## src/rtl/apb_master_ctrl.sv

```systemverilog
// APB master controller: takes one application command at a time, runs the
// APB SETUP/ACCESS sequence with a bounded PREADY wait, and returns a response.
module apb_master_ctrl #(
  parameter int DATA_WD = 32,
  parameter int ADDR_WD = 16,
  parameter int TIMEOUT = 255
) (
  input  logic               PCLK,
  input  logic               PRESETn,
  input  logic               cmd_valid,
  output logic               cmd_ready,
  input  logic               cmd_write,
  input  logic [ADDR_WD-1:0] cmd_addr,
  input  logic [DATA_WD-1:0] cmd_wdata,
  input  logic [3:0]         cmd_strb,
  output logic               rsp_valid,
  input  logic               rsp_ready,
  output logic [DATA_WD-1:0] rsp_rdata,
  output logic [1:0]         rsp_err,
  output logic               rsp_timeout,
  output logic               PSEL,
  output logic               PENABLE,
  output logic               PWRITE,
  output logic [ADDR_WD-1:0] PADDR,
  output logic [DATA_WD-1:0] PWDATA,
  output logic [3:0]         PSTRB,
  input  logic               PREADY,
  input  logic [DATA_WD-1:0] PRDATA,
  input  logic [1:0]         PSLVERR
);

  typedef enum logic [1:0] {
    ST_IDLE,
    ST_SETUP,
    ST_ACCESS,
    ST_RESP
  } state_t;

  localparam logic [7:0] TIMEOUT_CNT = 8'(TIMEOUT);

  state_t             state_q, state_d;
  logic [7:0]         wait_cnt_q, wait_cnt_d;

  logic               cmd_ready_d;
  logic               rsp_valid_d;
  logic [DATA_WD-1:0] rsp_rdata_d;
  logic [1:0]         rsp_err_d;
  logic               rsp_timeout_d;
  logic               psel_d;
  logic               penable_d;
  logic               pwrite_d;
  logic [ADDR_WD-1:0] paddr_d;
  logic [DATA_WD-1:0] pwdata_d;
  logic [3:0]         pstrb_d;

  always_comb begin
    // NOTE: every signal gets a hold-value default first so no branch can leave
    // it unassigned, which would otherwise infer a latch.
    state_d       = state_q;
    wait_cnt_d    = wait_cnt_q;
    cmd_ready_d   = cmd_ready;
    rsp_valid_d   = rsp_valid;
    rsp_rdata_d   = rsp_rdata;
    rsp_err_d     = rsp_err;
    rsp_timeout_d = rsp_timeout;
    psel_d        = PSEL;
    penable_d     = PENABLE;
    pwrite_d      = PWRITE;
    paddr_d       = PADDR;
    pwdata_d      = PWDATA;
    pstrb_d       = PSTRB;

    unique case (state_q)
      ST_IDLE: begin
        if (cmd_valid && cmd_ready) begin
          // The APB address/data registers double as the latched command.
          paddr_d     = cmd_addr;
          pwrite_d    = cmd_write;
          pwdata_d    = cmd_write ? cmd_wdata : '0;
          pstrb_d     = cmd_write ? cmd_strb : 4'h0;
          cmd_ready_d = 1'b0;
          psel_d      = 1'b1;
          wait_cnt_d  = 8'd0;
          state_d     = ST_SETUP;
        end
      end

      ST_SETUP: begin
        penable_d = 1'b1;
        state_d   = ST_ACCESS;
      end

      ST_ACCESS: begin
        if (PREADY) begin
          rsp_err_d     = PSLVERR;
          rsp_rdata_d   = PWRITE ? '0 : PRDATA;
          rsp_timeout_d = 1'b0;
          psel_d        = 1'b0;
          penable_d     = 1'b0;
          rsp_valid_d   = 1'b1;
          state_d       = ST_RESP;
        end else if (wait_cnt_q == TIMEOUT_CNT - 8'd1) begin
          // This low sample is the TIMEOUT-th in a row: abort the transfer.
          rsp_err_d     = 2'b00;
          rsp_rdata_d   = '0;
          rsp_timeout_d = 1'b1;
          psel_d        = 1'b0;
          penable_d     = 1'b0;
          rsp_valid_d   = 1'b1;
          state_d       = ST_RESP;
        end else begin
          wait_cnt_d = wait_cnt_q + 8'd1;
        end
      end

      ST_RESP: begin
        if (rsp_ready) begin
          rsp_valid_d = 1'b0;
          cmd_ready_d = 1'b1;
          state_d     = ST_IDLE;
        end
      end

      default: state_d = ST_IDLE;
    endcase
  end

  // NOTE: sequential state uses non-blocking assignments so every register
  // samples the pre-edge values, independent of statement order.
  always_ff @(posedge PCLK or negedge PRESETn) begin
    if (!PRESETn) begin
      state_q    <= ST_IDLE;
      wait_cnt_q <= 8'd0;
    end else begin
      state_q    <= state_d;
      wait_cnt_q <= wait_cnt_d;
    end
  end

  always_ff @(posedge PCLK or negedge PRESETn) begin
    if (!PRESETn) begin
      cmd_ready   <= 1'b1;
      rsp_valid   <= 1'b0;
      rsp_rdata   <= '0;
      rsp_err     <= 2'b00;
      rsp_timeout <= 1'b0;
      PSEL        <= 1'b0;
      PENABLE     <= 1'b0;
      PWRITE      <= 1'b0;
      PADDR       <= '0;
      PWDATA      <= '0;
      PSTRB       <= 4'h0;
    end else begin
      cmd_ready   <= cmd_ready_d;
      rsp_valid   <= rsp_valid_d;
      rsp_rdata   <= rsp_rdata_d;
      rsp_err     <= rsp_err_d;
      rsp_timeout <= rsp_timeout_d;
      PSEL        <= psel_d;
      PENABLE     <= penable_d;
      PWRITE      <= pwrite_d;
      PADDR       <= paddr_d;
      PWDATA      <= pwdata_d;
      PSTRB       <= pstrb_d;
    end
  end

endmodule

```

## config.mk

```make
export PLATFORM = ihp-sg13g2
export DESIGN_NAME = apb_master_ctrl
export DESIGN_NICKNAME = d
export VERILOG_FILES = /design/src/rtl/apb_master_ctrl.sv
export SDC_FILE = /design/constraint.sdc
export NUM_CORES = 1
export LEC_CHECK = 0
export BUFFER_PORTS_ARGS = -buffer_cell sg13g2_buf_2
export CORE_MARGIN = 22
export CORE_UTILIZATION = 45
export DETAILED_ROUTE_END_ITERATION = 12
export PLACE_DENSITY = 0.8
export SYNTH_ARGS = -nofsm -noshare
export SYNTH_HDL_FRONTEND = slang
export SYNTH_SLANG_ARGS = --single-unit
```

## constraint.sdc

```tcl
create_clock -name PCLK -period 1.2 [get_ports PCLK]
set_clock_uncertainty 0.05 [all_clocks]
set_input_delay 0.18 -clock PCLK [delete_from_list [all_inputs] [get_ports PCLK]]
set_output_delay 0.18 -clock PCLK [all_outputs]
set_load 0.01 [all_outputs]
```

* Word level (Yosys, flattened, before mapping) *
Cells that the tools add are included.

word-level totals
  bits in registers = 102

cells by class
  add/sub/neg operators = 1
  equal/unequal tests = 9
  muxes and demuxes = 29
  reductions and logical operators = 15

operators by type and width
  kind                 count
  $mux 32              4
  $mux 8               3
  $pmux 8 s2           1
  $mux 2               6
  $reduce_and 3->1     4
  $reduce_bool 2->1    5
  $mux 1               9
  $add 8x1->8 const B  1
  $eq 8x8->1 const B   1
  $ne 2x2->1 const B   4
  $pmux 1 s2           4
  $pmux 2 s4           1
  $reduce_and 2->1     3
  $eq 2x2->1 const B   2
  $mux 4               1
  $reduce_and 4->1     1
  $ne 3x3->1 const B   1
  $eq 2x1->1 const B   1
  $logic_not 2->1      1
  $logic_and 1x1->1    1

* Logic depth before layout (Yosys ltp) *
Gate-level depths: netlist of the first run.

  word-level depth = 4
  gate-level depth with buffers = 6
  gate-level depth less buffers = 4

* Least setup slack after synthesis of the first run *
Ideal clock, no wire load.

  path type = reg2reg
  start = register wait_cnt_q[7]
  end = register rsp_rdata[10]
  required time = 1.028 ns
  path buffers = 2
  stages on the path, launching flop included = 7
  path slack = 0.045 ns
  library setup time = 0.122 ns
  arrival time = 0.983 ns
  cell sequence = dfrbpq_1 -> nand4_1 -> or3_2 -> a21oi_2 -> buf_8 -> buf_16 -> mux2_1

between the ends
  word-level cells in the longest chain between the ends = 3

ends and longest elaborated chain
  item                                line  text
  start, declared                     42    logic [7:0] wait_cnt_q, wait_cnt_d;
  start signal, assigned              136   wait_cnt_q <= wait_cnt_d;
  $eq 8x8->1                          102   end else if (wait_cnt_q == TIMEOUT_CNT - 8'd1) begin
  $reduce_bool 2->1 (no source line)  n/a
  $reduce_and 2->1 (no source line)   n/a
  end signal, assigned                156   rsp_rdata <= rsp_rdata_d;
  end, declared                       18    output logic [DATA_WD-1:0] rsp_rdata,

Every way passes these cells.
A chain may end at the register's enable or synchronous reset.

* Worst setup path in the final report of the first run *
  start = register wait_cnt_q[2]
  end = register rsp_rdata[29]

Same word-level chain as after synthesis.

==> impl_metrics.json, run 1 <==
{
  "drt-pass1-iter-count": 4,
  "number_of_max_fanout_violations_in_the_final_report": 1,
  "critPathLaunchType": "flop",
  "synth_top_area_frac": 0.6222,
  "grt_pass1_wl_mm": 29.19,
  "place_worst_setup_slack_ns": 0.04014,
  "initial_util": 0.4549,
  "postSynthNetCount": 478,
  "worst_ep_required_time_ns": 1.37,
  "cts_max_level": 4,
  "io_pins": 184,
  "layout-drive-gt1-share": 0.3381,
  "die_x_um": 177.6,
  "relSlewSlack": 0.9157,
  "ys_top_cells_by_area": "sg13g2_dfrbpq_1 (62%), sg13g2_mux2_1 (11%), sg13g2_nand2_1 (7.2%)",
  "die_y_um": 177.6,
  "metal4WireLength_um": 478,
  "min_period_over_period": 0.9436,
  "maximum_clock_rate_mhz": 883.2,
  "finish.utilization": 0.6480,
  "insertedDiodeCount": 0,
  "sink_count_of_the_clock_tree": 102,
  "finalInstanceArea_sq_um": 11440,
  "maxcap_violations": 0,
  "cts_inserted_buffers": 17,
  "vdd.ir_drop.worst_mv": 7.369,
  "hold_path_startpoint": "cmd_addr[1]",
  "run_status": "complete, but fails checks",
  "synth_sequential_area_ratio": 0.6222,
  "rsz0062_at_grt": "no",
  "holdWs_ns": 0.01169,
  "power.leakage_nw": 485.5,
  "synth.yosys.warnings": 1,
  "p_total_mw": 13.10,
  "syn_area_per_cell_sq_um": 20.80,
  "period_needed_ns": 1.132,
  "hold_end": "PADDR[1]$_DFFE_PN0P_",
  "wl_metal3_mm": 7.738,
  "global_route.usage.total": 0.08427,
  "grt_max_degree": 17,
  "die_area_sq_um": 31540,
  "cts_tree": "done",
  "regToRegSetupSlack_ns": 0.07,
  "final_cell_count_no_fill": 701,
  "synth.ff_latch_count": 102,
  "timing.setup.critical_path_class": "reg2reg",
  "power_per_cell_area_nw_per_um2": 1145,
  "fin_max_slew_vios": 0,
  "comb_power_share": 0.285,
  "cp.arrival_ns": 1.30,
  "switching_power_mw": 3.146,
  "first_iter_violations": 213,
  "wire_per_inst_um": 28.18,
  "power_frac_seq": 0.573,
  "ys_types": 32,
  "antenna_violating_nets_post_route": 0,
  "placer_congestion_estimate": 0.5666,
  "synth_area_leader_cell": "sg13g2_dfrbpq_1",
  "synth_most_common_cell": "sg13g2_dfrbpq_1",
  "timing.critical_path.fanout_max": 7,
  "tightest_slew_ns": 0.2113,
  "cell_area_synth_sq_um": 8031,
  "ctsLongestPathBuffers": 2,
  "place.detailed.instances": 619,
  "drcViolationCount": 0,
  "hp-class": "in2reg",
  "global_route.overflow_total": 0,
  "p_int_mw": 9.957,
  "synthFlopType": "sg13g2_dfrbpq_1",
  "violations": "max-fanout violations",
  "final_setup_violating_endpoints": 0,
  "row_count": 35,
  "tns_ns": 0,
  "first_global_vias": 3940,
  "route.vias.total": 3788,
  "io_buffer_count": 183,
  "drt-metal2-wl_mm": 11.54,
  "final_net_count": 785,
  "area_growth_syn_to_layout_pct": 42.45,
  "hold_viol": 0,
  "detailed_placement_wirelength_estimate_mm": 14.93,
  "clkTransAtPathRegs_ns": 0.04,
  "number_of_tap_cells_inserted": 0,
  "clockRootBuffer": "sg13g2_buf_4",
  "regToRegEndpoint": "rsp_rdata[29]$_DFFE_PN0P_",
  "critical_path.reg2reg.startpoint": "wait_cnt_q[2]$_DFFE_PN0P_",
  "insertion_delay_ns": 0.33,
  "critPathCaptureType": "flop",
  "postPlaceCellArea_sq_um": 10110,
  "power_switching_share": 0.2401,
  "core_area_sq_um": 17650,
  "worst_reg_to_reg_path_cell_count": 6,
  "vias_per_cell": 5.404,
  "worst_slack_ns": 0.06771,
  "power_frac_clock": 0.142,
  "holdPathStages": 2,
  "netlist_top_cells_count": "sg13g2_dfrbpq_1 (102), sg13g2_nand2_1 (80), sg13g2_mux2_1 (50), sg13g2_o21ai_1 (42), sg13g2_and2_1 (35)",
  "syn_inst": 386,
  "routed_wirelength_mm": 19.75,
  "initial_antenna_violation_count": 0
}
layer usage:
layer,global-route usage,vias to the layer above,share of wire
Metal1,-,1998,-
Metal2,0.2343,1703,0.58
Metal3,0.1164,87,0.39
Metal4,0.001019,0,0.024
Metal5,0,-,0
placed cells by master (no fill, tap or decap), types with 5 or more instances in the layout:
cell                  Yosys  routed
sg13g2_a21o_1             5       5
sg13g2_and2_1            35      35
sg13g2_buf_1             16      45
sg13g2_buf_2              1     199
sg13g2_buf_4              1       6
sg13g2_buf_8              1      24
sg13g2_dfrbpq_1         102     100
sg13g2_dlygate4sd3_1      0      53
sg13g2_inv_1             10      20
sg13g2_mux2_1            50      50
sg13g2_nand2_1           80      80
sg13g2_nand3_1           10      10
sg13g2_nor2_1             5       5
sg13g2_o21ai_1           42      42
power by group through the flow:
stage / registers (mW) / clock network, mW / logic [mW]
finish: 7.51 / 1.86 / 3.74
detailed placement: 7.55 / 0 / 3.62
floorplan: 7.73 / 0 / 1.51
global route: 7.65 / 2.02 / 4.05
CTS: 7.51 / 1.90 / 3.73
global placement: 7.50 / 0 / 3.52
logic make-up after synthesis:
kind of cell    share of synthesized area
simple gates                       0.1512
flops                              0.6222
compound gates                    0.06415
mux                                0.1130
buf+inv                           0.04406
xor+xnor                         0.005423
registers in the layout, summed over array words and instances (netlist names):
name / count
PENABLE: 1
wait_cnt_q: 8
rsp_timeout: 1
PSEL: 1
rsp_valid: 1
PWDATA: 32
PSTRB: 4
state_q: 2
PADDR: 16
rsp_err: 2
cmd_ready: 1
PWRITE: 1
rsp_rdata: 32
worst max-delay path, cell delays in order (launching register included):
cell and delay, ns:
sg13g2_dfrbpq_1 0.19, sg13g2_nand4_1 0.12, sg13g2_or3_2 0.20, sg13g2_a21oi_2 0.09
sg13g2_buf_8 0.11, sg13g2_buf_1 0.09, sg13g2_mux2_1 0.16
worst max-delay path by stage:
| stage | start | to | slack [ns] | cells past startpoint |
|---|---|---|---|---|
| 3_5_place_dp | wait_cnt_q[2]$_DFFE_PN0P_ | rsp_rdata[9]$_DFFE_PN0P_ | 0.04 | 6 |
| 5_1_grt | wait_cnt_q[3]$_DFFE_PN0P_ | rsp_rdata[29]$_DFFE_PN0P_ | 0.006 | 6 |
| 4_1_cts | wait_cnt_q[7]$_DFFE_PN0P_ | rsp_rdata[9]$_DFFE_PN0P_ | 0.04 | 6 |
| 3_3_place_gp | wait_cnt_q[2]$_DFFE_PN0P_ | rsp_rdata[9]$_DFFE_PN0P_ | 0.04 | 6 |
| 6_report | wait_cnt_q[2]$_DFFE_PN0P_ | rsp_rdata[29]$_DFFE_PN0P_ | 0.07 | 6 |
| 2_1_floorplan | wait_cnt_q[7]$_DFFE_PN0P_ | rsp_rdata[10]$_DFFE_PN0P_ | 0.05 | 6 |
timing repair:
action                                  4_1_cts  5_1_grt
endpoints found under the setup margin        0       30
endpoints found under the hold margin        53        0
setup buffers                                 0        2
gates resized for setup                       0        4
hold buffers                                 53        0
final cells by class:
cell class / instances / area [sq um]
sequential: 102 / 5000
timing repair buffer: 310 / 3259
fill: 843 / 6214
inverter: 10 / 54.43
clock inverter: 10 / 54.43
clock buffer: 17 / 391.9
multi-input combinational: 252 / 2680
Power figures use the tool's default switching activity.
==> inputs of run 2 (changes only) <==
--- a/config.mk
+++ b/config.mk
@@ -7,9 +7,10 @@
 export LEC_CHECK = 0
 export BUFFER_PORTS_ARGS = -buffer_cell sg13g2_buf_2
 export CORE_MARGIN = 22
-export CORE_UTILIZATION = 45
+export CORE_UTILIZATION = 46
+export CTS_BUF_LIST = sg13g2_buf_4 sg13g2_buf_8
 export DETAILED_ROUTE_END_ITERATION = 12
-export PLACE_DENSITY = 0.8
+export PLACE_DENSITY = 0.81
 export SYNTH_ARGS = -nofsm -noshare
 export SYNTH_HDL_FRONTEND = slang
 export SYNTH_SLANG_ARGS = --single-unit
==> run 2 against run 1 <==
Net effect: the flow still finishes with violations (max-fanout violations); total power increased by 0.61%; utilization grew 3.4 points; largest power group unchanged; worst hold slack improved by 0.021 ns; setup slack worse by 0.049 ns; critical endpoint is now rsp_rdata[10]$_DFFE_PN0P_; register-to-register slack got worse by 0.03 ns; clock power is essentially flat; critical path type is now in2reg; fmax is 4.1% lower; non-clock buffer count is 5 higher; combinational power up 2%.
==> impl_metrics.json, run 2 (same netlist as run 1, synthesis figures left out) <==
{
  "rsz0062_at_grt": "yes",
  "detailed_placement_wirelength_estimate_mm": 15.25,
  "layout.cells.most_common": "sg13g2_buf_2",
  "wire_per_inst_um": 28.86,
  "wl_metal3_mm": 7.635,
  "worst_ep_required_time_ns": 1.37,
  "row_count": 34,
  "top_flop_regs": "PWDATA: 32 flops, rsp_rdata: 32 flops, PADDR: 16 flops",
  "first_global_vias": 4079,
  "fin_max_slew_vios": 0,
  "placer_congestion_estimate": 0.5744,
  "initial_util": 0.4734,
  "number_of_tap_cells_inserted": 0,
  "io_buffer_count": 183,
  "cts_max_level": 4,
  "global_route.overflow_total": 0,
  "vias_per_cell": 5.479,
  "most-common-layout-cells": "sg13g2_buf_2 (195), sg13g2_dfrbpq_1 (101), sg13g2_nand2_1 (80)",
  "grt_pass1_wl_mm": 30.07,
  "violations": "max-fanout violations",
  "drt-metal2-wl_mm": 11.56,
  "power.leakage_nw": 445.3,
  "global_route.usage.total": 0.08885,
  "maxcap_violations": 0,
  "insertion_delay_ns": 0.34,
  "place.detailed.instances": 618,
  "hp-class": "in2reg",
  "critPathCaptureType": "flop",
  "timing.setup.critical_path_class": "in2reg",
  "drt-pass1-iter-count": 4,
  "die_x_um": 176.1,
  "tightest_slew_ns": 0.2238,
  "clockRootBuffer": "sg13g2_buf_4",
  "die_area_sq_um": 31020,
  "cp.arrival_ns": 1.35,
  "antenna_violating_nets_post_route": 0,
  "power_per_cell_area_nw_per_um2": 1139,
  "core_area_sq_um": 16960,
  "clkTransAtPathRegs_ns": 0.04,
  "p_total_mw": 13.18,
  "vdd.ir_drop.worst_mv": 15.17,
  "io_pins": 184,
  "critPathLaunchType": "input pin",
  "final_net_count": 790,
  "n_fill_cell": 741,
  "metal4WireLength_mm": 1.183,
  "period_needed_ns": 1.181,
  "maximum_clock_rate_mhz": 846.7,
  "drcViolationCount": 0,
  "layout-drive-gt1-share": 0.3329,
  "area_growth_syn_to_layout_pct": 44.17,
  "insertedDiodeCount": 0,
  "timing.critical_path.fanout_max": 8,
  "place_worst_setup_slack_ns": -0.03347,
  "first_iter_violations": 261,
  "regToRegSetupSlack_ns": 0.04,
  "sink_count_of_the_clock_tree": 102,
  "cts_tree": "done",
  "hold_viol": 0,
  "ctsLongestPathBuffers": 2,
  "route.vias.total": 3868,
  "multiInputGateArea_sq_um": 2680,
  "routed_wirelength_mm": 20.38,
  "holdWs_ns": 0.03285,
  "finish.utilization": 0.6825,
  "final_setup_violating_endpoints": 0,
  "relSlewSlack": 0.9107,
  "final_cell_count_no_fill": 706,
  "number_of_max_fanout_violations_in_the_final_report": 1,
  "min_period_over_period": 0.9842,
  "die_y_um": 176.1,
  "worst_slack_ns": 0.01894,
  "cts_inserted_buffers": 17,
  "register_area_sq_um": 4999,
  "grt_max_degree": 17,
  "initial_antenna_violation_count": 0,
  "run_status": "complete, but fails checks"
}
[run 2: per-stage QoR]
step	cell area, sq um	TNS (ns)
after floorplan	8031	0
after global placement	10130	0
after detailed placement	10140	-0.08927
after CTS	11480	0
after global routing	11580	-1.354
final	11580	0
[run 2: path summary, 6_finish.rpt]
check                                          start                        end  cells past startpoint
hold / removal                             cmd_write      PWDATA[8]$_DFFE_PN0P_                      3
setup reg to reg           wait_cnt_q[5]$_DFFE_PN0P_   rsp_rdata[6]$_DFFE_PN0P_                      6
setup / recovery                              PREADY  rsp_rdata[10]$_DFFE_PN0P_                      8
hold reg to reg               PWDATA[16]$_DFFE_PN0P_     PWDATA[16]$_DFFE_PN0P_                      2
max in group asynchronous                    PRESETn       PADDR[6]$_DFFE_PN0P_                      5
min in group asynchronous                    PRESETn       PADDR[1]$_DFFE_PN0P_                      1
[run 2: repair_timing]
item,4_1_cts,5_1_grt
hold buffers,55,0
resized for setup,1,6
setup buffers,0,6
pin swaps,1,2
setup endpoints to repair,6,31
endpoints found under the hold margin,55,0
[run 2: power by group]
group / switching, mW / internal (mW)
logic: 1.73 / 2.07
registers: 0.591 / 6.90
clock network: 0.850 / 1.03
total: 3.17 / 10.0
[run 2: per-layer routing]
layer	GRT usage	part of all wire	vias up
Metal2	0.2434	0.57	1717
Metal3	0.1166	0.37	138
Metal1	-	-	2013
Metal4	0.01260	0.058	0
Metal5	0	0	-
[run 2: worst max-delay path: stages]
cell and delay (ns):
sg13g2_dlygate4sd3_1 0.35, sg13g2_buf_2 0.11, sg13g2_inv_1 0.12, sg13g2_nor2_1 0.12
sg13g2_buf_8 0.11, sg13g2_buf_1 0.14, sg13g2_and2_1 0.12, sg13g2_mux2_1 0.09
[run 2: area by class of cell]
type / instances / area share
sequential: 102 / 0.4317
multi-input combinational: 252 / 0.2315
inverter: 10 / 0.004701
clock inverter: 10 / 0.004701
clock buffer: 17 / 0.03385
timing repair buffer: 315 / 0.2935
==> inputs of run 3 (changes only) <==
--- a/config.mk
+++ b/config.mk
@@ -6,7 +6,7 @@
 export NUM_CORES = 1
 export LEC_CHECK = 0
 export BUFFER_PORTS_ARGS = -buffer_cell sg13g2_buf_2
-export CORE_MARGIN = 22
+export CORE_MARGIN = 24
 export CORE_UTILIZATION = 46
 export CTS_BUF_LIST = sg13g2_buf_4 sg13g2_buf_8
 export DETAILED_ROUTE_END_ITERATION = 12
==> run 3 against run 2 <==
Net effect: the flow still finishes with violations (max-fanout violations); global-route usage down 0.31 points; design area is 0.67% higher; utilization rose by 0.46 points; register-to-register slack about the same; worst hold slack gained 0.011 ns; critical path depth is the same; largest cell class unchanged; largest power group unchanged.
==> impl_metrics.json, run 3 (same netlist as run 1, synthesis figures left out) <==
{
  "min_period_over_period": 0.9746,
  "power_switching_share": 0.2426,
  "fin_max_slew_vios": 0,
  "n_fill_cell": 740,
  "tns_ns": 0,
  "drt-pass1-iter-count": 4,
  "global_route.overflow_total": 0,
  "global_route.usage.metal3": 0.1158,
  "hold_viol": 0,
  "die_area_sq_um": 32450,
  "tightest_slew_ns": 0.2322,
  "number_of_tap_cells_inserted": 0,
  "power_per_cell_area_nw_per_um2": 1140,
  "area_growth_syn_to_layout_pct": 45.14,
  "power.leakage_nw": 443.4,
  "metal4_usage": 0.007970,
  "insertion_delay_ns": 0.34,
  "run_status": "complete, but fails checks",
  "route.vias.total": 4007,
  "row_count": 34,
  "power_frac_seq": 0.564,
  "initial_antenna_violation_count": 0,
  "antenna_violating_nets_post_route": 0,
  "final_net_count": 796,
  "timing.critical_path.fanout_max": 8,
  "switching_power_mw": 3.224,
  "place_worst_setup_slack_ns": 0.01093,
  "initial_util": 0.4734,
  "place.detailed.instances": 625,
  "cts_tree": "done",
  "io_pins": 184,
  "insertedDiodeCount": 0,
  "number_of_max_fanout_violations_in_the_final_report": 1,
  "p_int_mw": 10.06,
  "wire_per_inst_um": 29.28,
  "timing.setup.critical_path_class": "in2reg",
  "core_area_sq_um": 16960,
  "grt_max_degree": 17,
  "power_frac_clock": 0.141,
  "layout.cells.most_common": "sg13g2_buf_2",
  "vias_per_cell": 5.628,
  "routed_wirelength_mm": 20.85,
  "io_buffer_count": 183,
  "cts_inserted_buffers": 17,
  "top_flop_regs": "PWDATA: 32 flops, rsp_rdata: 32 flops, PADDR: 16 flops",
  "first_global_vias": 4095,
  "worst_reg_to_reg_path_cell_count": 6,
  "ctsLongestPathBuffers": 2,
  "clkTransAtPathRegs_ns": 0.04,
  "placer_congestion_estimate": 0.5642,
  "sink_count_of_the_clock_tree": 102,
  "global_route_metal2_usage": 0.2338,
  "maximum_clock_rate_mhz": 855.0,
  "worst_ep_required_time_ns": 1.37,
  "period_needed_ns": 1.170,
  "violations": "max-fanout violations",
  "maxcap_violations": 0,
  "detailed_placement_wirelength_estimate_mm": 15.80,
  "die_x_um": 180.1,
  "die_y_um": 180.1,
  "vdd.ir_drop.worst_mv": 10.12,
  "worst_slack_ns": 0.03046,
  "drcViolationCount": 0,
  "relSlewSlack": 0.9074,
  "holdPathStages": 3,
  "critPathLaunchType": "input pin",
  "critPathCaptureType": "flop",
  "clockRootBuffer": "sg13g2_buf_4",
  "cts_max_level": 4,
  "busiest_layer_in_global_routing": "Metal2",
  "final_cell_count_no_fill": 712,
  "rsz0062_at_grt": "yes",
  "comb_power_share": 0.295,
  "final_setup_violating_endpoints": 0,
  "first_iter_violations": 271,
  "most-common-layout-cells": "sg13g2_buf_2 (192), sg13g2_dfrbpq_1 (101), sg13g2_nand2_1 (80)",
  "hp-class": "in2reg",
  "global_route.usage.total": 0.08579,
  "holdWs_ns": 0.04400,
  "layout-drive-gt1-share": 0.3258,
  "grt_pass1_wl_mm": 31.22,
  "cp.arrival_ns": 1.34
}
## run 3: cell count changes in the layout (fill, tap and decap cells not counted)
| cell | delta |
|---|---|
| sg13g2_buf_8 | +1 |
| sg13g2_buf_2 | -3 |
| sg13g2_buf_16 | +1 |
| sg13g2_buf_1 | +9 |
| sg13g2_buf_4 | -2 |
## run 3: cell type report
cell class | count | area, sq um | share of cell area
clock buffer | 17 | 391.9 | 0.03362
clock inverter | 10 | 54.43 | 0.004670
inverter | 10 | 54.43 | 0.004670
multi-input combinational | 252 | 2680 | 0.2299
sequential | 102 | 4999 | 0.4289
timing repair buffer | 321 | 3476 | 0.2983
## run 3: critical path, cell delays in order
cell and delay, ns:
sg13g2_dlygate4sd3_1 0.34, sg13g2_buf_2 0.12, sg13g2_inv_1 0.12, sg13g2_nor2_1 0.09, sg13g2_buf_4 0.12, sg13g2_buf_1 0.14
sg13g2_and2_1 0.13, sg13g2_mux2_1 0.10
## run 3: final timing paths
kind	endpoint	slack [ns]	start
min in group asynchronous	PWDATA[13]$_DFFE_PN0P_	0.06	PRESETn
max	rsp_rdata[5]$_DFFE_PN0P_	0.03	PREADY
max reg2reg	rsp_rdata[5]$_DFFE_PN0P_	0.04	wait_cnt_q[7]$_DFFE_PN0P_
min reg2reg	PWDATA[28]$_DFFE_PN0P_	0.23	PWDATA[28]$_DFFE_PN0P_
max in group asynchronous	PWDATA[8]$_DFFE_PN0P_	0.55	PRESETn
min	PSTRB[1]$_DFFE_PN0P_	0.04	cmd_write
## run 3: timing repair
action | CTS | global route
endpoints found under the setup margin | 6 | 33
resized for setup | 0 | 4
setup buffers | 0 | 5
hold buffers | 54 | 1
pin swaps | 1 | 2
endpoints found under the hold margin | 54 | 2
## run 3: routing by layer
layer   vias up  wire length [um]
Metal4        0              1076
Metal2     1886             11760
Metal3      107              8011
Metal5        -                 0
Metal1     2014                 -
## run 3: power groups by stage
stage | registers [mW] | clock network [mW] | logic, mW
2_1_floorplan | 7.73 | 0 | 1.51
3_3_place_gp | 7.46 | 0 | 3.64
3_5_place_dp | 7.52 | 0 | 3.74
4_1_cts | 7.48 | 1.90 | 3.87
5_1_grt | 7.61 | 2.04 | 4.28
6_report | 7.50 | 1.87 | 3.92
## run 3: per-stage QoR
stage	total power, mW	area, sq um	utilization
4_1_cts	13.25	11550	0.6810
3_5_place_dp	11.26	10220	0.6027
6_report	13.29	11660	0.6871
2_1_floorplan	9.246	8031	-
3_3_place_gp	11.11	10220	0.6022
5_1_grt	13.93	11660	0.6871
